The PDK used here is IHP SG13G2 with a modified .lib file: the timing, capacitance and power values were changed, while the .lef, .gds and wire RC files are unchanged. All results below are for the modified .lib, and differ from what the original PDK gives.

[config.mk]
export PLATFORM = ihp-sg13g2
export DESIGN_NAME = imem_fetch_arbiter_flat
export DESIGN_NICKNAME = d
export VERILOG_FILES = /design/src/rtl/imem_fetch_arbiter_if.sv /design/src/rtl/imem_fetch_arbiter.sv /design/src/flat_wrapper.sv
export SDC_FILE = /design/constraint.sdc
export NUM_CORES = 1
export LEC_CHECK = 0
export ABC_CLOCK_PERIOD_IN_PS = 1300
export BUFFER_PORTS_ARGS = -buffer_cell sg13g2_buf_2
export CORE_UTILIZATION = 40
export CTS_CLUSTER_SIZE = 7
export DETAILED_ROUTE_END_ITERATION = 12
export GPL_TIMING_DRIVEN = 0
export LIB_FILES = /design/modified/sg13g2_stdcell_typ_1p20V_25C.lib
export MAX_ROUTING_LAYER = Metal4
export PLACE_DENSITY_LB_ADDON = 0.05
export SYNTH_ARGS = -nofsm -noshare
export SYNTH_HDL_FRONTEND = slang
export SYNTH_SLANG_ARGS = --single-unit
[constraint.sdc]
create_clock -name clk -period 1.3 [get_ports clk]
set_clock_uncertainty 0.2 [all_clocks]
set_input_delay 0.26 -clock clk [delete_from_list [all_inputs] [get_ports clk]]
set_output_delay 0.26 -clock clk [all_outputs]
set_load 0.005 [all_outputs]
[src/rtl/imem_fetch_arbiter_if.sv]
// Fetch, loader and memory-side signals of the instruction memory arbiter.
// The slave modport faces the arbiter; the master modport faces its environment.
interface imem_fetch_arbiter_if #(
  parameter int ADDR_W = 6
);
  logic              fetch_req;
  logic [31:0]       fetch_pc;
  logic              fetch_gnt;
  logic              fetch_valid;
  logic [31:0]       fetch_instr;
  logic              fetch_err;
  logic              flush;
  logic              load_valid;
  logic [ADDR_W-1:0] load_addr;
  logic [7:0]        load_data;
  logic              load_ready;
  logic              load_err;
  logic [ADDR_W-1:0] mem_addr;
  logic              mem_we;
  logic [7:0]        mem_wdata;
  logic [7:0]        mem_rdata;
  logic              busy;

  modport slave (
    input  fetch_req, fetch_pc, flush,
    input  load_valid, load_addr, load_data,
    input  mem_rdata,
    output fetch_gnt, fetch_valid, fetch_instr,
    output fetch_err, load_ready, load_err,
    output mem_addr, mem_we, mem_wdata, busy
  );

  modport master (
    output fetch_req, fetch_pc, flush,
    output load_valid, load_addr, load_data,
    output mem_rdata,
    input  fetch_gnt, fetch_valid, fetch_instr,
    input  fetch_err, load_ready, load_err,
    input  mem_addr, mem_we, mem_wdata, busy
  );
endinterface

[src/rtl/imem_fetch_arbiter.sv]
// Shares a byte-wide sync-read instruction memory between fetch and loader.
// Fetches assemble four byte reads into a little-endian 32-bit word.
module imem_fetch_arbiter #(
  parameter int          MEM_BYTES = 36,
  parameter int          ADDR_W    = 6,
  parameter logic [31:0] NOP_INSTR = 32'h0000_0013
) (
  input logic clk,
  input logic reset,
  imem_fetch_arbiter_if.slave bus
);
  typedef enum logic [1:0] {IDLE, READ, DONE} state_t;
  typedef enum logic {LOAD, FETCH} req_t;

  localparam logic [32:0] LAST = 33'(MEM_BYTES - 1);

  state_t            state_q, state_d;
  req_t              last_q, last_d;
  logic [2:0]        cnt_q, cnt_d;
  logic [ADDR_W-1:0] pc_q, pc_d;
  logic              err_q, err_d;
  logic [23:0]       sh_q, sh_d;
  logic [31:0]       instr_q, instr_d;

  logic f_el, l_el, f_win, l_win, pc_bad;

  // 33-bit add so a pc near 2**32 cannot wrap into range
  assign pc_bad = (bus.fetch_pc[1:0] != 2'b00) ||
                  (({1'b0, bus.fetch_pc} + 33'd3) > LAST);

  assign f_el  = bus.fetch_req & ~bus.flush;
  assign l_el  = bus.load_valid;
  assign f_win = f_el & (~l_el | (last_q == LOAD));
  assign l_win = l_el & ~f_win;

  assign bus.fetch_instr = instr_q;
  assign bus.busy        = (state_q != IDLE);

  always_comb begin
    state_d         = state_q;
    last_d          = last_q;
    cnt_d           = cnt_q;
    pc_d            = pc_q;
    err_d           = err_q;
    sh_d            = sh_q;
    instr_d         = instr_q;
    bus.fetch_gnt   = 1'b0;
    bus.fetch_valid = 1'b0;
    bus.fetch_err   = 1'b0;
    bus.load_ready  = 1'b0;
    bus.load_err    = 1'b0;
    bus.mem_addr    = '0;
    bus.mem_we      = 1'b0;
    bus.mem_wdata   = 8'h00;
    unique case (state_q)
      IDLE: begin
        if (f_win) begin
          bus.fetch_gnt = 1'b1;
          last_d        = FETCH;
          pc_d          = bus.fetch_pc[ADDR_W-1:0];
          err_d         = pc_bad;
          cnt_d         = 3'd0;
          if (pc_bad) begin
            state_d = DONE;
            instr_d = NOP_INSTR;
          end else begin
            state_d = READ;
          end
        end else if (l_win) begin
          bus.load_ready = 1'b1;
          last_d         = LOAD;
          if (int'(bus.load_addr) < MEM_BYTES) begin
            bus.mem_we    = 1'b1;
            bus.mem_addr  = bus.load_addr;
            bus.mem_wdata = bus.load_data;
          end else begin
            bus.load_err = 1'b1;
          end
        end
      end
      READ: begin
        if (cnt_q < 3'd4) begin
          bus.mem_addr = pc_q + ADDR_W'(cnt_q);
        end
        if (cnt_q == 3'd4) begin
          instr_d = {bus.mem_rdata, sh_q};
          state_d = DONE;
        end else begin
          cnt_d = cnt_q + 3'd1;
          if (cnt_q != 3'd0) begin
            sh_d = {bus.mem_rdata, sh_q[23:8]};
          end
        end
        if (bus.flush) begin
          state_d = IDLE;
          instr_d = instr_q;
        end
      end
      DONE: begin
        bus.fetch_valid = ~bus.flush;
        bus.fetch_err   = err_q & ~bus.flush;
        state_d         = IDLE;
      end
      default: state_d = IDLE;
    endcase
  end

  always_ff @(posedge clk) begin
    if (reset) begin
      state_q <= IDLE;
      last_q  <= LOAD;
      cnt_q   <= 3'd0;
      pc_q    <= '0;
      err_q   <= 1'b0;
      sh_q    <= 24'h0;
      instr_q <= 32'h0;
    end else begin
      state_q <= state_d;
      last_q  <= last_d;
      cnt_q   <= cnt_d;
      pc_q    <= pc_d;
      err_q   <= err_d;
      sh_q    <= sh_d;
      instr_q <= instr_d;
    end
  end
endmodule

[src/flat_wrapper.sv]
// flat-port wrapper written by rule: the top's interface ports become plain ports
module imem_fetch_arbiter_flat 
#(
  parameter int          MEM_BYTES = 36,
  parameter int          ADDR_W    = 6,
  parameter logic [31:0] NOP_INSTR = 32'h0000_0013
)
  (clk, reset, bus_fetch_req, bus_fetch_pc, bus_flush, bus_load_valid, bus_load_addr, bus_load_data, bus_mem_rdata, bus_fetch_gnt, bus_fetch_valid, bus_fetch_instr, bus_fetch_err, bus_load_ready, bus_load_err, bus_mem_addr, bus_mem_we, bus_mem_wdata, bus_busy);
  imem_fetch_arbiter_if #(.ADDR_W(ADDR_W)) bus_i ();
  input logic clk;
  input logic reset;
  input wire logic [$bits(bus_i.fetch_req)-1:0] bus_fetch_req;
  input wire logic [$bits(bus_i.fetch_pc)-1:0] bus_fetch_pc;
  input wire logic [$bits(bus_i.flush)-1:0] bus_flush;
  input wire logic [$bits(bus_i.load_valid)-1:0] bus_load_valid;
  input wire logic [$bits(bus_i.load_addr)-1:0] bus_load_addr;
  input wire logic [$bits(bus_i.load_data)-1:0] bus_load_data;
  input wire logic [$bits(bus_i.mem_rdata)-1:0] bus_mem_rdata;
  output wire logic [$bits(bus_i.fetch_gnt)-1:0] bus_fetch_gnt;
  output wire logic [$bits(bus_i.fetch_valid)-1:0] bus_fetch_valid;
  output wire logic [$bits(bus_i.fetch_instr)-1:0] bus_fetch_instr;
  output wire logic [$bits(bus_i.fetch_err)-1:0] bus_fetch_err;
  output wire logic [$bits(bus_i.load_ready)-1:0] bus_load_ready;
  output wire logic [$bits(bus_i.load_err)-1:0] bus_load_err;
  output wire logic [$bits(bus_i.mem_addr)-1:0] bus_mem_addr;
  output wire logic [$bits(bus_i.mem_we)-1:0] bus_mem_we;
  output wire logic [$bits(bus_i.mem_wdata)-1:0] bus_mem_wdata;
  output wire logic [$bits(bus_i.busy)-1:0] bus_busy;
  assign bus_i.fetch_req = bus_fetch_req;
  assign bus_i.fetch_pc = bus_fetch_pc;
  assign bus_i.flush = bus_flush;
  assign bus_i.load_valid = bus_load_valid;
  assign bus_i.load_addr = bus_load_addr;
  assign bus_i.load_data = bus_load_data;
  assign bus_i.mem_rdata = bus_mem_rdata;
  assign bus_fetch_gnt = bus_i.fetch_gnt;
  assign bus_fetch_valid = bus_i.fetch_valid;
  assign bus_fetch_instr = bus_i.fetch_instr;
  assign bus_fetch_err = bus_i.fetch_err;
  assign bus_load_ready = bus_i.load_ready;
  assign bus_load_err = bus_i.load_err;
  assign bus_mem_addr = bus_i.mem_addr;
  assign bus_mem_we = bus_i.mem_we;
  assign bus_mem_wdata = bus_i.mem_wdata;
  assign bus_busy = bus_i.busy;
  imem_fetch_arbiter #(.MEM_BYTES(MEM_BYTES), .ADDR_W(ADDR_W), .NOP_INSTR(NOP_INSTR)) u_core (.clk(clk), .reset(reset), .bus(bus_i));
endmodule
[ihp-sg13g2_excerpts/config.mk]
# Excerpt of ihp-sg13g2/config.mk
# The design's config.mk overrides what is set with ?=.
export DONT_USE_CELLS += \
sg13g2_lgcp_1 \
sg13g2_sighold \
sg13g2_slgcp_1 \
sg13g2_dfrbp_2
export IO_PLACER_V ?= Metal2
export IO_PLACER_H ?= Metal3
export MIN_ROUTING_LAYER    ?= Metal2
export MAX_ROUTING_LAYER    ?= Metal5
[ihp-sg13g2_excerpts/tech.lef]
# Excerpt of ihp-sg13g2/lef/sg13g2_tech.lef
LAYER Metal2
  TYPE ROUTING ;
  DIRECTION VERTICAL ;
  PITCH 0.48 ;
  WIDTH 0.20 ;
END Metal2
LAYER Metal3
  TYPE ROUTING ;
  DIRECTION HORIZONTAL ;
  PITCH 0.42 ;
  WIDTH 0.20 ;
END Metal3
LAYER Metal4
  TYPE ROUTING ;
  DIRECTION VERTICAL ;
  PITCH 0.48 ;
  WIDTH 0.20 ;
END Metal4
LAYER Metal5
  TYPE ROUTING ;
  DIRECTION HORIZONTAL ;
  PITCH 0.42 ;
  WIDTH 0.20 ;
END Metal5
# Excerpt of ihp-sg13g2/lef/sg13g2_stdcell.lef
SITE CoreSite
  CLASS CORE ;
  SIZE 0.48 BY 3.78 ;
END CoreSite
[ihp-sg13g2_excerpts/setRC.tcl]
# Excerpt of ihp-sg13g2/setRC.tcl
# Resistance in kohm and capacitance in pF, per um of wire. Final timing uses extracted values instead.
set_layer_rc -layer Metal2 -resistance 2.53519E-03 -capacitance 1.69121E-04
set_layer_rc -layer Metal3 -resistance 1.54329E-03 -capacitance 1.82832E-04
set_layer_rc -layer Metal4 -resistance 6.31424E-04 -capacitance 1.66454E-04
set_layer_rc -layer Metal5 -resistance 6.84051E-04 -capacitance 8.57431E-05
set_wire_rc -signal -resistance 2.07259E-03 -capacitance 1.73072E-04
set_wire_rc -clock -resistance 2.48603E-03 -capacitance 1.44812E-04
[ihp-sg13g2_excerpts/modified/cells.lib]
/* modified .lib (not the original values) */
/* An excerpt, not the whole library; the values are the modified ones that the flow read. Cells:
   for some kinds of gate, the type with the most total area after synthesis of the first run. Some
   cells of the worst setup path after layout of the first run are included. Delay tables are given
   for some arcs of that path, cut to the rows and columns near its slews and loads. Where several
   tables fit an arc's edges, the slowest sets its delay; tables that set no delay on this path are
   left out. The other tables are samples, cut to their first index points. Other cells, attributes
   and tables are omitted. */
/* /design/modified/sg13g2_stdcell_typ_1p20V_25C.lib (modified) */
library (sg13g2_stdcell_typ_1p20V_25C) {
  delay_model : table_lookup;
  capacitive_load_unit (1,pf);
  leakage_power_unit : "1pW";
  time_unit : "1ns";
  voltage_unit : "1V";
  nom_voltage : 1.2;
  power_lut_template (POWER_7x7ds1) {
    variable_1 : input_transition_time;
    variable_2 : total_output_net_capacitance;
  }
  lu_table_template (TIMING_DELAY_7x7ds1) {
    variable_1 : input_net_transition;
    variable_2 : total_output_net_capacitance;
  }
  power_lut_template (passive_POWER_7x1ds1) {
    variable_1 : input_transition_time;
  }
  cell (sg13g2_a21oi_1) {
    area : 9.072;
    cell_leakage_power : 57.2385;
    pin (Y) {
      direction : "output";
      function : "!((A1*A2)+B1)";
      timing () {
        related_pin : "A1";
        timing_sense : negative_unate;
        timing_type : combinational;
        cell_rise (TIMING_DELAY_7x7ds1) {
          index_1 ("0.0186, 0.0966, 0.174");
          index_2 ("0.001, 0.0234");
          values ( \
            "0.03659, 0.139388", \
            "0.0566653, 0.164706", \
            "0.0676545, 0.185993" \
          );
        }
      }
    }
    pin (A1) {
      direction : "input";
      capacitance : 0.00247141;
      rise_capacitance : 0.00244845;
      fall_capacitance : 0.00249437;
    }
    pin (A2) {
      direction : "input";
      capacitance : 0.00250058;
      rise_capacitance : 0.00253857;
      fall_capacitance : 0.00246259;
    }
    pin (B1) {
      direction : "input";
      capacitance : 0.0023602;
      rise_capacitance : 0.00241802;
      fall_capacitance : 0.00230239;
    }
  }
  cell (sg13g2_and2_1) {
    area : 9.072;
    cell_leakage_power : 94.9509;
    pin (X) {
      direction : "output";
      function : "(A*B)";
      timing () {
        related_pin : "A";
        timing_sense : positive_unate;
        timing_type : combinational;
        cell_rise (TIMING_DELAY_7x7ds1) {
          index_1 ("0.0186, 0.0966, 0.174");
          index_2 ("0.001, 0.0234, 0.039");
          values ( \
            "0.0550269, 0.112118, 0.148392", \
            "0.0817444, 0.139643, 0.175854", \
            "0.0992771, 0.157862, 0.19426" \
          );
        }
      }
    }
    pin (A) {
      direction : "input";
      capacitance : 0.00190692;
      rise_capacitance : 0.00190828;
      fall_capacitance : 0.00190556;
    }
    pin (B) {
      direction : "input";
      capacitance : 0.00190209;
      rise_capacitance : 0.00194212;
      fall_capacitance : 0.00186206;
    }
  }
  cell (sg13g2_buf_1) {
    area : 7.2576;
    cell_leakage_power : 104.801;
    pin (X) {
      direction : "output";
      function : "A";
      timing () {
        related_pin : "A";
        timing_sense : positive_unate;
        timing_type : combinational;
        cell_rise (TIMING_DELAY_7x7ds1) {
          index_1 ("0.0186, 0.0966, 0.174");
          index_2 ("0.001, 0.0234, 0.039");
          values ( \
            "0.0367787, 0.0853331, 0.117579", \
            "0.061401, 0.110429, 0.142727", \
            "0.0768031, 0.126376, 0.158614" \
          );
        }
      }
    }
    pin (A) {
      direction : "input";
      capacitance : 0.00158437;
      rise_capacitance : 0.00160491;
      fall_capacitance : 0.00156383;
    }
  }
  cell (sg13g2_buf_2) {
    area : 9.072;
    pin (X) {
      direction : "output";
      function : "A";
      timing () {
        related_pin : "A";
        timing_sense : positive_unate;
        timing_type : combinational;
        cell_rise (TIMING_DELAY_7x7ds1) {
          index_1 ("0.0186, 0.0966");
          index_2 ("0.001, 0.0468");
          values ( \
            "0.0414905, 0.0933895", \
            "0.0691962, 0.121895" \
          );
        }
      }
    }
    pin (A) {
      direction : "input";
      capacitance : 0.00183348;
      rise_capacitance : 0.0018641;
      fall_capacitance : 0.00180286;
    }
  }
  cell (sg13g2_dfrbpq_1) {
    area : 48.9888;
    cell_leakage_power : 352.256;
    pin (Q) {
      direction : "output";
      function : "IQ";
      timing () {
        related_pin : "CLK";
        timing_sense : non_unate;
        timing_type : rising_edge;
        cell_rise (TIMING_DELAY_7x7ds1) {
          index_1 ("0.0186, 0.0966, 0.174");
          index_2 ("0.001, 0.0234");
          values ( \
            "0.106292, 0.150658", \
            "0.13184, 0.176597", \
            "0.149295, 0.19397" \
          );
        }
      }
    }
    pin (CLK) {
      direction : "input";
      capacitance : 0.00243732;
      rise_capacitance : 0.00261303;
      fall_capacitance : 0.00223232;
      internal_power () {
        rise_power (passive_POWER_7x1ds1) {
          index_1 ("0.0186, 0.0966, 0.174");
          values ( \
            "0.013919, 0.0134322, 0.0134655" \
          );
        }
      }
    }
    pin (D) {
      direction : "input";
      capacitance : 0.00124927;
      rise_capacitance : 0.00124039;
      fall_capacitance : 0.00125815;
    }
    pin (RESET_B) {
      direction : "input";
      capacitance : 0.00447626;
      rise_capacitance : 0.004485;
      fall_capacitance : 0.00446897;
    }
    ff (IQ,IQN) {
      clear : "RESET_B'";
      clocked_on : "CLK";
      next_state : "D";
    }
  }
  cell (sg13g2_inv_1) {
    area : 5.4432;
    cell_leakage_power : 39.062;
    pin (Y) {
      direction : "output";
      function : "!(A)";
      timing () {
        related_pin : "A";
        timing_sense : negative_unate;
        timing_type : combinational;
        cell_rise (TIMING_DELAY_7x7ds1) {
          index_1 ("0.0186, 0.0966, 0.174");
          index_2 ("0.001, 0.0234, 0.039");
          values ( \
            "0.0152179, 0.0628237, 0.0948214", \
            "0.0294767, 0.0942605, 0.127533", \
            "0.0365999, 0.119162, 0.156315" \
          );
        }
      }
    }
    pin (A) {
      direction : "input";
      capacitance : 0.00266673;
      rise_capacitance : 0.00271486;
      fall_capacitance : 0.00261861;
    }
  }
  cell (sg13g2_nand2_1) {
    area : 7.2576;
    cell_leakage_power : 72.3086;
    pin (Y) {
      direction : "output";
      function : "!(A*B)";
      timing () {
        related_pin : "B";
        timing_sense : negative_unate;
        timing_type : combinational;
        cell_fall (TIMING_DELAY_7x7ds1) {
          index_1 ("0.0186, 0.0966, 0.174");
          index_2 ("0.001, 0.0234");
          values ( \
            "0.0185823, 0.0679328", \
            "0.031638, 0.0874818", \
            "0.0392047, 0.10407" \
          );
        }
      }
      internal_power () {
        related_pin : "B";
        rise_power (POWER_7x7ds1) {
          index_1 ("0.0186, 0.0966, 0.174");
          index_2 ("0.001, 0.0234, 0.039");
          values ( \
            "0.00235932, 0.00253777, 0.00250792", \
            "0.00217481, 0.00237313, 0.00237941", \
            "0.00231552, 0.00229854, 0.00234342" \
          );
        }
      }
    }
    pin (A) {
      direction : "input";
      capacitance : 0.00259734;
      rise_capacitance : 0.00263488;
      fall_capacitance : 0.0025598;
    }
    pin (B) {
      direction : "input";
      capacitance : 0.00268031;
      rise_capacitance : 0.00278643;
      fall_capacitance : 0.00257418;
    }
  }
  cell (sg13g2_nor2_1) {
    area : 7.2576;
    pin (Y) {
      direction : "output";
      function : "!(A+B)";
      timing () {
        related_pin : "B";
        timing_sense : negative_unate;
        timing_type : combinational;
        cell_fall (TIMING_DELAY_7x7ds1) {
          index_1 ("0.0186, 0.0966, 0.174");
          index_2 ("0.001, 0.0234");
          values ( \
            "0.013602, 0.0457192", \
            "0.0267818, 0.0742642", \
            "0.033817, 0.0955773" \
          );
        }
      }
    }
    pin (A) {
      direction : "input";
      capacitance : 0.00240214;
      rise_capacitance : 0.00237962;
      fall_capacitance : 0.00242465;
    }
    pin (B) {
      direction : "input";
      capacitance : 0.00230606;
      rise_capacitance : 0.00236429;
      fall_capacitance : 0.00224782;
    }
  }
  cell (sg13g2_nor4_1) {
    area : 10.8864;
    cell_leakage_power : 58.8595;
    pin (Y) {
      direction : "output";
      function : "!(A+B+C+D)";
    }
    pin (A) {
      direction : "input";
      capacitance : 0.00235953;
      rise_capacitance : 0.0023324;
      fall_capacitance : 0.00238666;
    }
    pin (B) {
      direction : "input";
      capacitance : 0.00237237;
      rise_capacitance : 0.00236516;
      fall_capacitance : 0.00237957;
    }
    pin (C) {
      direction : "input";
      capacitance : 0.00234814;
      rise_capacitance : 0.00235907;
      fall_capacitance : 0.0023372;
    }
    pin (D) {
      direction : "input";
      capacitance : 0.00223775;
      rise_capacitance : 0.00231032;
      fall_capacitance : 0.00216518;
    }
  }
  cell (sg13g2_o21ai_1) {
    area : 9.072;
    cell_leakage_power : 94.98;
    pin (Y) {
      direction : "output";
      function : "!((A1+A2)*B1)";
      timing () {
        related_pin : "A2";
        timing_sense : negative_unate;
        timing_type : combinational;
        cell_rise (TIMING_DELAY_7x7ds1) {
          index_1 ("0.0186, 0.0966, 0.174");
          index_2 ("0.001, 0.0234, 0.039");
          values ( \
            "0.0473719, 0.175255, 0.262226", \
            "0.0711969, 0.204114, 0.29137", \
            "0.087919, 0.232304, 0.319915" \
          );
        }
      }
      internal_power () {
        related_pin : "B1";
        rise_power (POWER_7x7ds1) {
          index_1 ("0.0186, 0.0966, 0.174");
          index_2 ("0.001, 0.0234, 0.039");
          values ( \
            "0.00182971, 0.00238457, 0.00237633", \
            "0.00166401, 0.00212956, 0.00217166", \
            "0.00182421, 0.00197327, 0.00212059" \
          );
        }
      }
    }
    pin (A1) {
      direction : "input";
      capacitance : 0.00289953;
      rise_capacitance : 0.00297919;
      fall_capacitance : 0.00281987;
    }
    pin (A2) {
      direction : "input";
      capacitance : 0.00287292;
      rise_capacitance : 0.00303368;
      fall_capacitance : 0.00271215;
    }
    pin (B1) {
      direction : "input";
      capacitance : 0.00276028;
      rise_capacitance : 0.00283767;
      fall_capacitance : 0.00268289;
    }
  }
  cell (sg13g2_or4_1) {
    area : 14.5152;
    cell_leakage_power : 116.662;
    pin (X) {
      direction : "output";
      function : "(A+B+C+D)";
      timing () {
        related_pin : "A";
        timing_sense : positive_unate;
        timing_type : combinational;
        cell_rise (TIMING_DELAY_7x7ds1) {
          index_1 ("0.0186, 0.0966, 0.174");
          index_2 ("0.001, 0.0234");
          values ( \
            "0.0601195, 0.1221", \
            "0.0984607, 0.160305", \
            "0.124955, 0.187899" \
          );
        }
      }
    }
    pin (A) {
      direction : "input";
      capacitance : 0.00183737;
      rise_capacitance : 0.00184672;
      fall_capacitance : 0.00182802;
    }
    pin (B) {
      direction : "input";
      capacitance : 0.00177298;
      rise_capacitance : 0.0017979;
      fall_capacitance : 0.00174806;
    }
    pin (C) {
      direction : "input";
      capacitance : 0.00174972;
      rise_capacitance : 0.00178591;
      fall_capacitance : 0.00171353;
    }
    pin (D) {
      direction : "input";
      capacitance : 0.00169143;
      rise_capacitance : 0.00176546;
      fall_capacitance : 0.00161739;
    }
  }
  cell (sg13g2_tiehi) {
    area : 7.2576;
    cell_leakage_power : 36.001;
    pin (L_HI) {
      direction : "output";
      function : "1";
    }
  }
  cell (sg13g2_xnor2_1) {
    area : 14.5152;
    cell_leakage_power : 103.227;
    pin (Y) {
      direction : "output";
      function : "!(A^B)";
    }
    pin (A) {
      direction : "input";
      capacitance : 0.00365416;
      rise_capacitance : 0.00367574;
      fall_capacitance : 0.00363259;
    }
    pin (B) {
      direction : "input";
      capacitance : 0.0033074;
      rise_capacitance : 0.00332125;
      fall_capacitance : 0.00329356;
    }
  }
  cell (sg13g2_xor2_1) {
    area : 14.5152;
    pin (X) {
      direction : "output";
      function : "(A^B)";
      timing () {
        related_pin : "B";
        timing_sense : positive_unate;
        timing_type : combinational;
        when : "!A";
        cell_fall (TIMING_DELAY_7x7ds1) {
          index_1 ("0.0186, 0.0966");
          index_2 ("0.001, 0.0234");
          values ( \
            "0.0704391, 0.123432", \
            "0.0975949, 0.151845" \
          );
        }
      }
    }
    pin (A) {
      direction : "input";
      capacitance : 0.00373443;
      rise_capacitance : 0.00377887;
      fall_capacitance : 0.00368997;
    }
    pin (B) {
      direction : "input";
      capacitance : 0.00333815;
      rise_capacitance : 0.0033909;
      fall_capacitance : 0.00328539;
    }
  }
}
# results with the modified .lib
* Word level (Yosys, flattened, before mapping) *
Cells that the tools add are included.
W data, S select, Z words.

word-level totals
  register bits = 69
  bits in latches = 0
  input bits = 59
  ROM bits = 0
  memories kept = 0
  logic and storage cells = 84
  RAM bits = 0

cells by class
  shifts and indexed selects = 0
  muxes and demuxes = 39
  magnitude comparators = 3
  bitwise gates (word level) = 10
  divide/modulo/power cells = 0
  multiply operators = 0
  eq/ne operators = 9
  reductions and logical operators = 13
  add/sub/neg operators = 3

operators by type and width
  cell                     count
  $mux W32                 4
  $pmux W32 S2             1
  $add A32 B2 Y33 const B  1
  $gt A33 B6 Y1 const B    1
  $mux W8                  4
  $mux W6                  4
  $mux W1                  17
  $pmux W6 S2              1
  $mux W2                  4
  $reduce_bool A2 Y1       4
  $add A6 B3 Y6            1
  $lt A6 B6 Y1 const B     1
  $mux W3                  2
  $ne A2 B1 Y1 const B     3
  $pmux W3 S2              1
  $reduce_and A2 Y1        3
  $reduce_and A3 Y1        2
  $not A1 Y1               5
  $reduce_and A5 Y1        1
  $and A1 B1 Y1            4
  $ne A2 B2 Y1 const B     2
  $pmux W2 S2              1
  $add A3 B1 Y3 const B    1
  $eq A3 B3 Y1 const B     1
  8 further kinds          8

* Longest topological paths before layout *
Gate-level depths: netlist of the first run.

  word-level depth = 8
  mapped depth = 9

* Least setup slack after synthesis of the first run *
OpenSTA, ideal clock, no wires.

  path kind = input to register
  start = in bus_fetch_pc[27]
  end = reg u_core.instr_q[23], in the netlist u_core.bus.fetch_instr[23]
  setup slack = 0.078 ns
  setup time = 0.083 ns
  stages = 8
  data arrival time = 0.939 ns
  cells stage by stage = and4_1 -> nor2_1 -> or4_1 -> a221oi_1 -> a21oi_1 -> buf_4 -> buf_8 -> o21ai_1

on the way
  word-level cells in the longest chain between the ends = 5

ends and longest elaborated chain
  item                         line                       RTL
  start, declared              flat_wrapper.sv:13         input wire logic [$bits(bus_i.fetch_pc)-1:0] bus_fetch_pc;
  $add A32 B2 Y33              imem_fetch_arbiter.sv:29   (({1'b0, bus.fetch_pc} + 33'd3) > LAST);
  $gt A33 B6 Y1                imem_fetch_arbiter.sv:29
  $logic_or A1 B1 Y1           imem_fetch_arbiter.sv:28   assign pc_bad = (bus.fetch_pc[1:0] != 2'b00) ||
  $ne A2 B1 Y1 (no line)       n/a
  $reduce_and A5 Y1 (no line)  n/a
  end signal, assigned         imem_fetch_arbiter.sv:124  instr_q <= instr_d;
  end, declared                imem_fetch_arbiter.sv:23   logic [31:0] instr_q, instr_d;

Every way passes these cells.
A chain may end at the register's enable or synchronous reset.

* Worst setup path after layout of the first run *
  start = reg u_core.pc_q[1]
  end = out bus_mem_addr[3]

on the way
  word-level cells in the longest chain between the ends = 3

ends and longest elaborated chain
  item                    line                       RTL
  start, declared         imem_fetch_arbiter.sv:20   logic [ADDR_W-1:0] pc_q, pc_d;
  start signal, assigned  imem_fetch_arbiter.sv:121  pc_q <= pc_d;
  $add A6 B3 Y6           imem_fetch_arbiter.sv:83   bus.mem_addr = pc_q + ADDR_W'(cnt_q);
  $mux W6                 imem_fetch_arbiter.sv:82   if (cnt_q < 3'd4) begin
  $pmux W6 S2             imem_fetch_arbiter.sv:55   unique case (state_q)
  end, declared           flat_wrapper.sv:25         output wire logic [$bits(bus_i.mem_addr)-1:0] bus_mem_addr;

Every way passes these cells.

* Cells and area after synthesis of the first run, for the excerpt's cell types *
cells by type
  cell type         count  area of all instances (um2)
  dfrbpq_1          69     3380.2
  nand2_1           134    972.5
  o21ai_1           44     399.2
  a21oi_1           39     353.8
  buf_1             20     145.2
  and2_1            11     99.8
  nor4_1            7      76.2
  nor2_1            10     72.6
  xnor2_1           5      72.6
  xor2_1            4      58.1
  inv_1             10     54.4
  or4_1             1      14.5
  buf_2             1      9.1
  tiehi             1      7.3
  other types (12)  43     440.9
  total             399    6156.2

* Slew, load and delay along the final worst setup path of the first run *
Extracted parasitics: loads include the wires, and delays are computed at the effective capacitance, not at the whole load.

start of the path
  path kind = register to output
  launch clock arrival = 0.2025 ns

arc by arc
  cell type  pins    edge in and out  input wire delay (ns)  slew at the input (ns)  fanout  load (pF)  cell delay (ns)  output arrival (ns)
  dfrbpq_1   CLK->Q  rise->rise       0.0000                 0.0225                  4       0.0170     0.1392           0.3418
  nor2_1     B->Y    rise->fall       0.0002                 0.0524                  1       0.0040     0.0244           0.3664
  o21ai_1    A2->Y   fall->rise       0.0000                 0.0168                  1       0.0035     0.0614           0.4277
  buf_2      A->X    rise->rise       0.0000                 0.0569                  4       0.0156     0.0717           0.4994
  buf_1      A->X    rise->rise       0.0002                 0.0319                  1       0.0042     0.0478           0.5474
  nand2_1    B->Y    rise->fall       0.0000                 0.0199                  1       0.0044     0.0262           0.5737
  xor2_1     B->X    fall->fall       0.0000                 0.0222                  1       0.0042     0.0792           0.6529
  o21ai_1    A2->Y   fall->rise       0.0000                 0.0409                  1       0.0037     0.0699           0.7228
  buf_2      A->X    rise->rise       0.0000                 0.0626                  1       0.0075     0.0645           0.7873

end of the path
  data arrival time = 0.7874 ns
  data required time = 0.8400 ns
  setup slack = 0.0526 ns

# results with the modified .lib
==> flow_summary_export.csv, run 1 <==
group,metric,value,unit
placed_design,hpwl,11.5,mm
pwr,clkPwrFrac,28.6,%
timing,fin_crit,1.25,ns
synth,synth_comb_area_leader,"simple AND/OR/NAND/NOR gates",
drt,route.vias.total,3459,
floorplan,io_pins,112,
layout,diodes,0,
layout,final-seq-area,3390,sq um
pwr,p_per_area,575,nW/um^2
clock_tree,cts_tree,"done",
synth,synth_cells,399,
floorplan,start_util,41.3,%
worst_setup_path,crit_chain,"nor2_1, o21ai_1, buf_2, buf_1, nand2_1, xor2_1, o21ai_1, buf_2",
timing,drv_fanout,1,
timing,finalMaxSlewViolations,0,
pwr,seqPwrFrac,66.3,%
synth,synthMuxAreaShare,0,%
min_path,hold_class,"reg2reg",
worst_setup_path,cp_data_required_time,0.84,ns
global_route,grt.overflow.total,0,
synth,seq_area_frac_synth,54.9,%
synth,synth-seq-cells,69,
layout,multi_input_area,2560,sq um
run_status,status,"complete, but fails checks",
clock_tree,clock-sinks,69,
floorplan,die_y,159,um
synth,avgSynthCellArea,15.4,sq um
timing,fmax,802,MHz
global_route,antenna_found_initial,0,
clock_tree,clk_latency,0.20,ns
global_route,grt_pass1_wl,24.6,mm
drt,vias_per_cell,4.89,
clock_tree,cts_max_level,4,
run_status,violations,"hold timing, fanout limit",
layout,final_nets,758,
drt,wl_per_cell,21.7,um
synth,synth_area,6160,sq um
min_path,whs_path_depth,2,
timing,relSlewSlack,94.1,%
timing,rsz0062_at_grt,"true",
worst_setup_path,r2r_slack,0.11,ns
floorplan,tap_cells,0,
synth,synth_area_leader_cell,"dfrbpq_1",
job,maxCapViolations,0,
layout,filler_cell_count,811,
worst_setup_path,rr_endpoint,"u_core.bus.fetch_instr[24]",
floorplan,rows,32,
clock_tree,clock_tree.root_cell,"buf_4",
worst_setup_path,max_stage_delay,0.14,ns
clock_tree,cts_made_buffers,17,
worst_setup_path,r2r-start,"u_core.state_q[0]",
pwr,p_leak,269,nW
worst_setup_path,endpoint_kind,"primary output",
drt,first_pass_iters,4,
synth,yosysUniqueCellTypes,26,
pwr,pwr-share-comb,5.1,%
floorplan,core,14900,sq um
layout,drive_above_1_share,23.2,%
drt,finalWirelength,15.4,mm
synth,synthSimpleGateAreaFrac,25.8,%
synth,synth_compound_area_share,13.1,%
synth,netlist.area_leader.share,54.9,%
timing,worst_pin_slew,0.148,ns
placed_design,placement.io_buffers,110,
global_route,grt_use_total,11.6,%
min_path,holdCritStartpoint,"u_core.sh_q[12]",
drt,antenna_left,0,
global_route,grt_start_max_net_pins,17,
synth,synth_xor_area_share,2.12,%
worst_setup_path,critPathArrivalTime,0.79,ns
floorplan,die_x,159,um
layout,area_growth,56.4,%
worst_setup_path,slowest_stage,"dfrbpq_1",
clock_tree,clk_path_buf_depth,2,
timing,post-route-period-util,96.0,%
drt,initialDrtViolationCount,152,
min_path,min_to,"u_core.sh_q[4]",
layout,final_util,64.5,%
pwr,p_int,0.00485,W
floorplan,die-area,25300,sq um
layout,layout_common_cells,"132 x nand2_1, 117 x buf_2, 69 x tiehi, 64 x dlygate4sd3_1, 64 x dfrbpq_1",
worst_setup_path,r2r.worst_path.cells,12,
synth,synth_area_leaders,"dfrbpq_1 55%, nand2_1 16%, o21ai_1 6.5%, a21oi_1 5.7%, buf_1 2.4%",
timing,finalHoldViolations,5,
worst_setup_path,crit_type,"reg2out",
placed_design,place_congestion,0.696,
pwr,p_sw,0.000681,W
drt,route.detailed.drc,0,
timing,whs,-0.00507,ns
pwr,peakVddDrop,13.6,mV
clock_tree,clk_pin_slew,0.02,ns
pwr,switching_share,12.3,%
synth,yosysWarnings,1,
layout,final_common_cell,"nand2_1",
global_route,grt_pass1_vias,3829,
worst_setup_path,worst_setup_path_start_kind,"register",
timing,setup-violations-final,0,
worst_setup_path,worst-path-max-fanout,4,
worst max-delay path by stage:
stage / startpoint / endpoint / slack [ns]
floorplan: bus_fetch_pc[27] / u_core.bus.fetch_instr[23] / 0.08
global placement: bus_fetch_pc[3] / u_core.bus.fetch_instr[26] / -0.18
detailed placement: bus_fetch_pc[30] / u_core.bus.fetch_instr[24] / -0.45
CTS: u_core.state_q[1] / bus_fetch_gnt / 0.0003
global route: u_core.cnt_q[0] / bus_mem_addr[3] / -0.02
finish: u_core.pc_q[1] / bus_mem_addr[3] / 0.05
power by group through the flow:
stage	Combinational, W	Clock, W	Sequential, W
6_report	0.000281	0.00159	0.00367
5_1_grt	0.000314	0.00171	0.00367
4_1_cts	0.000267	0.00161	0.00367
3_5_place_dp	0.000227	0	0.00369
3_3_place_gp	0.000212	0	0.00369
2_1_floorplan	0.000104	0	0.00369
synthesized netlist by cell type:
| library cell | number |
|---|---|
| dfrbpq_1 | 69 |
| nor2b_1 | 5 |
| or4_1 | 1 |
| xnor2_1 | 5 |
| or2_1 | 1 |
| o21ai_1 | 44 |
| nand2b_1 | 6 |
| a221oi_1 | 1 |
| and2_1 | 11 |
| buf_8 | 1 |
| inv_1 | 10 |
| buf_2 | 1 |
| a22oi_1 | 1 |
| a21o_1 | 2 |
| tiehi | 1 |
| nor3_1 | 8 |
| xor2_1 | 4 |
| nand3_1 | 10 |
| nor2_1 | 10 |
| and4_1 | 1 |
| buf_4 | 1 |
| nor4_1 | 7 |
| nand2_1 | 134 |
| nand4_1 | 6 |
| a21oi_1 | 39 |
| buf_1 | 20 |
registers in the layout, indices dropped and copies added, names as in the netlist:
register and count:
u_core.bus.fetch_instr 32, u_core.cnt_q 3, u_core.err_q 1, u_core.last_q 1, u_core.pc_q 6, u_core.sh_q 24
u_core.state_q 2
cells by family (layout without fill, tap and decap cells):
kind of cell,after synthesis,after routing
simple gates,200,200
compound gates,87,87
flops,69,69
buf+inv,33,274
xor+xnor,9,9
other cells,1,69
worst max-delay path: cells and delay by family, from the launching register on:
| kind | cells | cell delay (ns) |
|---|---|---|
| buffers and inverters | 3 | 0.18 |
| flip-flops | 1 | 0.14 |
| AO/OA/AOI/OAI | 2 | 0.13 |
| XOR/XNOR | 1 | 0.08 |
| AND/OR/NAND/NOR | 2 | 0.05 |
layout make-up:
| type | count | area share (%) |
|---|---|---|
| buffer | 21 | 1.87 |
| clock buffer | 28 | 5.73 |
| inverter | 10 | 0.622 |
| multi-input combinational | 296 | 26.6 |
| sequential | 69 | 35.2 |
| tie | 69 | 5.20 |
| timing repair buffer | 215 | 24.8 |
stage by stage:
| stage | total power, W | cell area [sq um] | TNS [ns] | cells | setup slack (ns) |
|---|---|---|---|---|---|
| after floorplan | 0.00379 | 6650 | 0 | 467 | 0.0783 |
| after global placement | 0.00390 | 7650 | -4.36 | 577 | -0.184 |
| after detailed placement | 0.00392 | 7790 | -9.21 | 597 | -0.452 |
| after CTS | 0.00554 | 9490 | 0 | 694 | 0.000318 |
| after global routing | 0.00569 | 9630 | -0.0618 | 708 | -0.0156 |
| final | 0.00554 | 9630 | 0 | 708 | 0.0526 |
metal layers:
| metal | wire length, um | GRT usage, % |
|---|---|---|
| Metal5 | 0 | - |
| Metal4 | 138 | 0 |
| Metal3 | 6210 | 12.4 |
| Metal2 | 9030 | 22.0 |
repair_timing:
| item | 4_1_cts | 5_1_grt |
|---|---|---|
| gates resized for setup | 11 | 15 |
| setup buffers | 6 | 15 |
| endpoints found under the setup margin | 41 | 24 |
| pin swaps | 2 | 16 |
| hold endpoints to repair | 52 | 0 |
| hold buffers | 65 | 0 |
No activity file was read; power rests on OpenSTA's default activity.
==> run 2, diff against run 1 <==
--- a/config.mk
+++ b/config.mk
@@ -13,7 +13,7 @@
 export GPL_TIMING_DRIVEN = 0
 export LIB_FILES = /design/modified/sg13g2_stdcell_typ_1p20V_25C.lib
 export MAX_ROUTING_LAYER = Metal4
-export PLACE_DENSITY_LB_ADDON = 0.05
+export PLACE_DENSITY = 0.68
 export SYNTH_ARGS = -nofsm -noshare
 export SYNTH_HDL_FRONTEND = slang
 export SYNTH_SLANG_ARGS = --single-unit
# results with the modified .lib
==> run 2 against run 1 <==
The run still ends with hold timing, fanout limit unresolved. First-iteration DRC count shrank 9.2%. Highest routed layer unchanged. Register-to-register slack lost 0.05 ns. Flip-flop and latch count is the same. Final cell count shrank 0.56%. Routed wire length grew 1.0%. Setup slack lost 0.024 ns. Core utilization shrank 0.46 points. Global-route usage shrank 0.23 points. Fmax shrank 1.9%.
==> flow_summary_export.csv, run 2 (same netlist as run 1, synthesis figures left out) <==
group,metric,value,unit
min_path,holdCritStartpoint,"u_core.bus.fetch_instr[31]",
timing,whs,-0.0113,ns
min_path,min_to,"u_core.bus.fetch_instr[31]",
timing,setup-violations-final,0,
timing,fmax,787,MHz
layout,area_growth,55.3,%
worst_setup_path,r2r_slack,0.06,ns
global_route,antenna_found_initial,0,
timing,worst_pin_slew,0.139,ns
min_path,hold_class,"reg2reg",
floorplan,die_x,159,um
worst_setup_path,cp_data_required_time,0.84,ns
floorplan,core,14900,sq um
global_route,grt_pass1_vias,3617,
global_route,grt_pass1_wl,23.8,mm
drt,route.vias.total,3588,
floorplan,rows,32,
clock_tree,cts_tree,"done",
placed_design,dpl-instance-area,7790,sq um
worst_setup_path,r2r-start,"u_core.cnt_q[0]",
pwr,p_per_area,577,nW/um^2
drt,initialDrtViolationCount,138,
timing,relSlewSlack,94.5,%
layout,layout_common_cells,"132 x nand2_1, 114 x buf_2, 69 x tiehi, 63 x dfrbpq_1, 58 x dlygate4sd3_1",
timing,finalHoldViolations,6,
pwr,p_total,0.00551,W
clock_tree,cts_max_level,4,
floorplan,io_pins,112,
placed_design,dp.cells,597,
pwr,switching_share,11.9,%
worst_setup_path,critPathArrivalTime,0.81,ns
pwr,peakVddDrop,7.68,mV
min_path,whs_path_depth,2,
pwr,clkPwrFrac,28.3,%
clock_tree,cts_made_buffers,17,
pwr,seqPwrFrac,66.6,%
pwr,p_int,0.00486,W
drt,route.detailed.drc,0,
worst_setup_path,endpoint_kind,"primary output",
worst_setup_path,crit_type,"reg2out",
timing,drv_fanout,1,
layout,largest_reg_flops,32,
floorplan,die_y,159,um
run_status,status,"complete, but fails checks",
worst_setup_path,r2r.worst_path.cells,10,
drt,routed-wl-metal4,483,um
placed_design,place_congestion,0.644,
pwr,pwr-share-comb,5.1,%
floorplan,tap_cells,0,
floorplan,start_util,41.3,%
worst_setup_path,rr_endpoint,"u_core.bus.fetch_instr[10]",
worst_setup_path,worst_setup_path_start_kind,"register",
timing,fin_crit,1.27,ns
drt,finalWirelength,15.5,mm
drt,antenna_left,0,
clock_tree,clk_path_buf_depth,2,
clock_tree,clock_tree.root_cell,"buf_4",
drt,first_pass_iters,4,
layout,final_common_cell,"nand2_1",
global_route,grt_start_max_net_pins,17,
global_route,grt.overflow.total,0,
pwr,p_sw,0.000654,W
drt,wl_metal3,5.84,mm
clock_tree,clk_latency,0.21,ns
layout,final_area,9560,sq um
run_status,violations,"hold timing, fanout limit",
global_route,grt_use_total,11.3,%
clock_tree,clk_pin_slew,0.02,ns
timing,finalMaxSlewViolations,0,
layout,final_cells,704,
timing,post-route-period-util,97.8,%
layout,final_nets,754,
layout,filler_cell_count,809,
clock_tree,clock-sinks,69,
worst_setup_path,worst-path-max-fanout,5,
layout,diodes,0,
floorplan,die-area,25300,sq um
job,maxCapViolations,0,
drt,wl_per_cell,22.1,um
placed_design,placement.io_buffers,110,
drt,metal2Wirelength,9.21,mm
drt,vias_per_cell,5.10,
pwr,p_leak,273,nW
layout,drive_above_1_share,23.3,%
placed_design,hpwl,11.5,mm
timing,rsz0062_at_grt,"true",
run 2: cell count changes in the layout (fill, tap and decap cells not counted), sizes merged:
cell | previous run | this run
buf | 200 | 202
dlygate4sd3 | 64 | 58
run 2: routing by layer:
| layer | GRT usage [%] | up-vias | part of all wire [%] |
|---|---|---|---|
| Metal3 | 11.2 | 84 | 38 |
| Metal4 | 0 | 0 | 3.1 |
| Metal2 | 22.9 | 1586 | 59 |
| Metal5 | - | - | 0 |
| Metal1 | - | 1918 | - |
run 2: cell type report:
cell class                      count  area [sq um]  share of cell area (%)
Sequential cell                    69          3390                    35.5
Inverter                           10          56.2                   0.588
Multi-Input combinational cell    296          2560                    26.8
Buffer                             21           180                    1.88
Clock buffer                       28           552                    5.77
Timing Repair Buffer              211          2320                    24.2
Tie cell                           69           501                    5.24
run 2: stage by stage:
stage               util (%)  worst slack (ns)  TNS [ns]
finish                  64.1            0.0290         0
global route            64.1           -0.0433    -0.222
CTS                     62.7           0.00234         0
detailed placement      52.2            -0.387     -7.64
global placement        51.3            -0.152     -3.79
floorplan                  -            0.0783         0
run 2: worst max path at each step:
stage                                             to              from  cells past startpoint  slack, ns
after floorplan           u_core.bus.fetch_instr[23]  bus_fetch_pc[27]                      8       0.08
after global placement     u_core.bus.fetch_instr[3]   bus_fetch_pc[3]                      9      -0.15
after detailed placement  u_core.bus.fetch_instr[29]   bus_fetch_pc[3]                     11      -0.39
after CTS                 u_core.bus.fetch_instr[28]  bus_fetch_pc[30]                     12      0.002
after global routing      u_core.bus.fetch_instr[10]   u_core.cnt_q[1]                     10      -0.04
final                                bus_mem_addr[5]   u_core.cnt_q[0]                      7       0.03
run 2: worst max-delay path, cell delays in order, from the launching register on:
cell and delay, ns:
dfrbpq_2 0.14, nand2_2 0.03, o21ai_1 0.10, buf_1 0.07, nand4_1 0.05, xor2_1 0.09
o21ai_1 0.07, buf_2 0.07
run 2: repair_timing:
action / 4_1_cts / 5_1_grt
setup buffers: 6 / 17
pin swaps: 3 / 13
gates cloned: 0 / 0
gates resized for setup: 9 / 20
hold endpoints to repair: 48 / 2
endpoints found under the setup margin: 28 / 25
hold buffers: 58 / 2
run 2: power groups by stage:
stage / logic [W] / registers [W] / clock network (W)
2_1_floorplan: 0.000104 / 0.00369 / 0
5_1_grt: 0.000313 / 0.00367 / 0.00169
6_report: 0.000282 / 0.00367 / 0.00156
3_3_place_gp: 0.000212 / 0.00369 / 0
4_1_cts: 0.000265 / 0.00367 / 0.00159
3_5_place_dp: 0.000226 / 0.00369 / 0
==> run 3, diff against run 2 <==
--- a/config.mk
+++ b/config.mk
@@ -5,7 +5,7 @@
 export SDC_FILE = /design/constraint.sdc
 export NUM_CORES = 1
 export LEC_CHECK = 0
-export ABC_CLOCK_PERIOD_IN_PS = 1300
+export ABC_CLOCK_PERIOD_IN_PS = 1600
 export BUFFER_PORTS_ARGS = -buffer_cell sg13g2_buf_2
 export CORE_UTILIZATION = 40
 export CTS_CLUSTER_SIZE = 7
==> constraint.sdc (replaced) <==
create_clock -name clk -period 1.6 [get_ports clk]
set_clock_uncertainty 0.2 [all_clocks]
set_input_delay 0.32 -clock clk [delete_from_list [all_inputs] [get_ports clk]]
set_output_delay 0.32 -clock clk [all_outputs]
set_load 0.005 [all_outputs]
# results with the modified .lib
==> run 3 against run 2 <==
The flow still finishes with violations (hold timing, fanout limit). Setup slack improved by 0.041 ns. Via count decreased by 4.4%. Global-route usage decreased by 0.26 points. Critical endpoint is now u_core.bus.fetch_instr[15]. Sequential share of layout area rose by 1.8 points. Largest cell class unchanged. Worst hold slack better by 0.0043 ns. Critical path depth up 4. Core utilization fell by 3.3 points.
==> flow_summary_export.csv, run 3 (same netlist as run 1, synthesis figures left out) <==
group,metric,value,unit
worst_setup_path,rr_endpoint,"u_core.bus.fetch_instr[16]",
run_status,status,"complete, but fails checks",
drt,first_pass_iters,4,
drt,wl_per_cell,22.2,um
run_status,violations,"hold timing, fanout limit",
clock_tree,clock-sinks,69,
worst_setup_path,critPathArrivalTime,1.45,ns
drt,route.vias.total,3431,
timing,finalHoldViolations,4,
drt,highest_layer,"Metal4",
drt,antenna_left,0,
floorplan,start_util,41.3,%
clock_tree,clk_path_buf_depth,2,
global_route,grt_pass1_wl,23.2,mm
drt,route.detailed.drc,0,
drt,metal2Wirelength,8.81,mm
placed_design,place_congestion,0.644,
layout,diodes,0,
floorplan,io_pins,112,
timing,fmax,654,MHz
job,maxCapViolations,0,
timing,drv_fanout,1,
timing,whs,-0.00694,ns
layout,final_nets,720,
worst_setup_path,r2r_slack,0.15,ns
clock_tree,clk_latency,0.21,ns
global_route,grt.overflow.total,0,
drt,vias_per_cell,5.12,
clock_tree,clk_pin_slew,0.02,ns
worst_setup_path,slowest_stage,"dlygate4sd3_1",
timing,setup-violations-final,0,
timing,relSlewSlack,93.6,%
floorplan,tap_cells,0,
timing,timing.final.ws_setup,0.0704,ns
placed_design,post-place-ws,-0.147,ns
worst_setup_path,max_stage_delay,0.28,ns
drt,routed-wl-metal4,252,um
timing,post-route-period-util,95.6,%
clock_tree,cts_max_level,4,
drt,wl_metal3,5.80,mm
timing,worst_pin_slew,0.159,ns
placed_design,placement.io_buffers,110,
global_route,grt_pass1_vias,3546,
timing,fin_crit,1.53,ns
worst_setup_path,cp_data_required_time,1.53,ns
global_route,grt_use_total,11.1,%
pwr,p_leak,280,nW
min_path,min_to,"u_core.sh_q[3]",
layout,final_cells,670,
worst_setup_path,worst-path-max-fanout,8,
pwr,p_per_area,490,nW/um^2
worst_setup_path,crit_chain,"buf_2, o21ai_1, o21ai_1, or4_1, a221oi_1, buf_2, a21oi_1, buf_2, buf_1, o21ai_1, dlygate4sd3_1",
drt,initialDrtViolationCount,145,
floorplan,die_y,159,um
placed_design,hpwl,11.5,mm
floorplan,die_x,159,um
floorplan,die-area,25300,sq um
clock_tree,clock_tree.root_cell,"buf_4",
worst_setup_path,endpoint_kind,"register",
clock_tree,cts_made_buffers,17,
floorplan,rows,32,
min_path,hold_class,"reg2reg",
clock_tree,cts_tree,"done",
timing,finalMaxSlewViolations,0,
layout,area_growth,47.2,%
placed_design,dpl-instance-area,7790,sq um
pwr,peakVddDrop,4.87,mV
worst_setup_path,r2r.worst_path.cells,11,
global_route,grt_start_max_net_pins,17,
layout,largest_reg_flops,32,
worst_setup_path,r2r-start,"u_core.cnt_q[1]",
drt,finalWirelength,14.9,mm
floorplan,core,14900,sq um
min_path,holdCritStartpoint,"u_core.sh_q[3]",
placed_design,dp.cells,597,
timing,rsz0062_at_grt,"false",
global_route,antenna_found_initial,0,
min_path,whs_path_depth,2,
worst_setup_path,worst_setup_path_start_kind,"input pin",
worst_setup_path,crit_type,"in2reg",
layout,final_area,9060,sq um
layout,final_common_cell,"nand2_1",
layout,drive_above_1_share,21.8,%
layout,layout_common_cells,"134 x nand2_1, 113 x buf_2, 69 x dfrbpq_1, 69 x tiehi, 44 x o21ai_1",
run 3: cell count changes in the layout (fill, tap and decap cells not counted), moves of 2 or more:
cell           change
buf_8              -2
dfrbpq_2           -6
nand2_2            -2
buf_4              -3
buf_1             -11
dfrbpq_1           +6
nand2_1            +2
dlygate4sd3_1     -17
run 3: how the worst max path moves through the flow:
| stage | startpoint | endpoint | slack, ns | cells past startpoint |
|---|---|---|---|---|
| 2_1_floorplan | bus_fetch_pc[27] | u_core.bus.fetch_instr[23] | 0.32 | 8 |
| 3_3_place_gp | bus_fetch_pc[3] | u_core.bus.fetch_instr[3] | 0.09 | 9 |
| 3_5_place_dp | bus_fetch_pc[3] | u_core.bus.fetch_instr[29] | -0.15 | 11 |
| 4_1_cts | bus_fetch_pc[3] | u_core.bus.fetch_instr[16] | 0.009 | 10 |
| 5_1_grt | u_core.state_q[0] | bus_mem_wdata[4] | 0.005 | 8 |
| 6_report | bus_fetch_pc[3] | u_core.bus.fetch_instr[15] | 0.07 | 11 |
run 3: metrics by stage:
stage	util [%]	setup TNS, ns	hold WS [ns]	power (W)
after floorplan	-	0	-0.0302	0.00308
after global placement	51.3	0	-0.0229	0.00317
after global routing	60.7	0	0.00605	0.00457
after detailed placement	52.2	-1.10	-0.0194	0.00318
final	60.7	0	-0.00694	0.00444
after CTS	60.2	0	0.0000358	0.00447
run 3: worst max-delay path, delay by kind of cell:
| family | cells | cell delay (ns) |
|---|---|---|
| buffers and inverters | 5 | 0.58 |
| AND/OR/NAND/NOR | 1 | 0.19 |
| AO/OA/AOI/OAI | 5 | 0.36 |
run 3: area by class of cell:
| cell class | count | area [sq um] |
|---|---|---|
| Fill cell | 854 | 5860 |
| Sequential cell | 69 | 3380 |
| Multi-Input combinational cell | 296 | 2530 |
| Timing Repair Buffer | 175 | 1850 |
| Clock buffer | 28 | 552 |
| Tie cell | 69 | 501 |
| Buffer | 23 | 192 |
| Inverter | 10 | 54.4 |
run 3: routing by layer:
metal,vias up,GRT usage (%)
Metal5,-,-
Metal4,0,0
Metal3,48,11.2
Metal2,1537,22.1
Metal1,1846,-
run 3: report_power, final:
part           switching, W  internal, W
sequential       0.00000557      0.00297
combinational      0.000106    0.0000901
clock              0.000410     0.000852
run 3: what timing repair did:
item,4_1_cts,5_1_grt
hold endpoints to repair,28,2
gates resized for setup,1,3
pin swaps,0,0
hold buffers,39,2
setup buffers,0,4
endpoints found under the setup margin,7,19
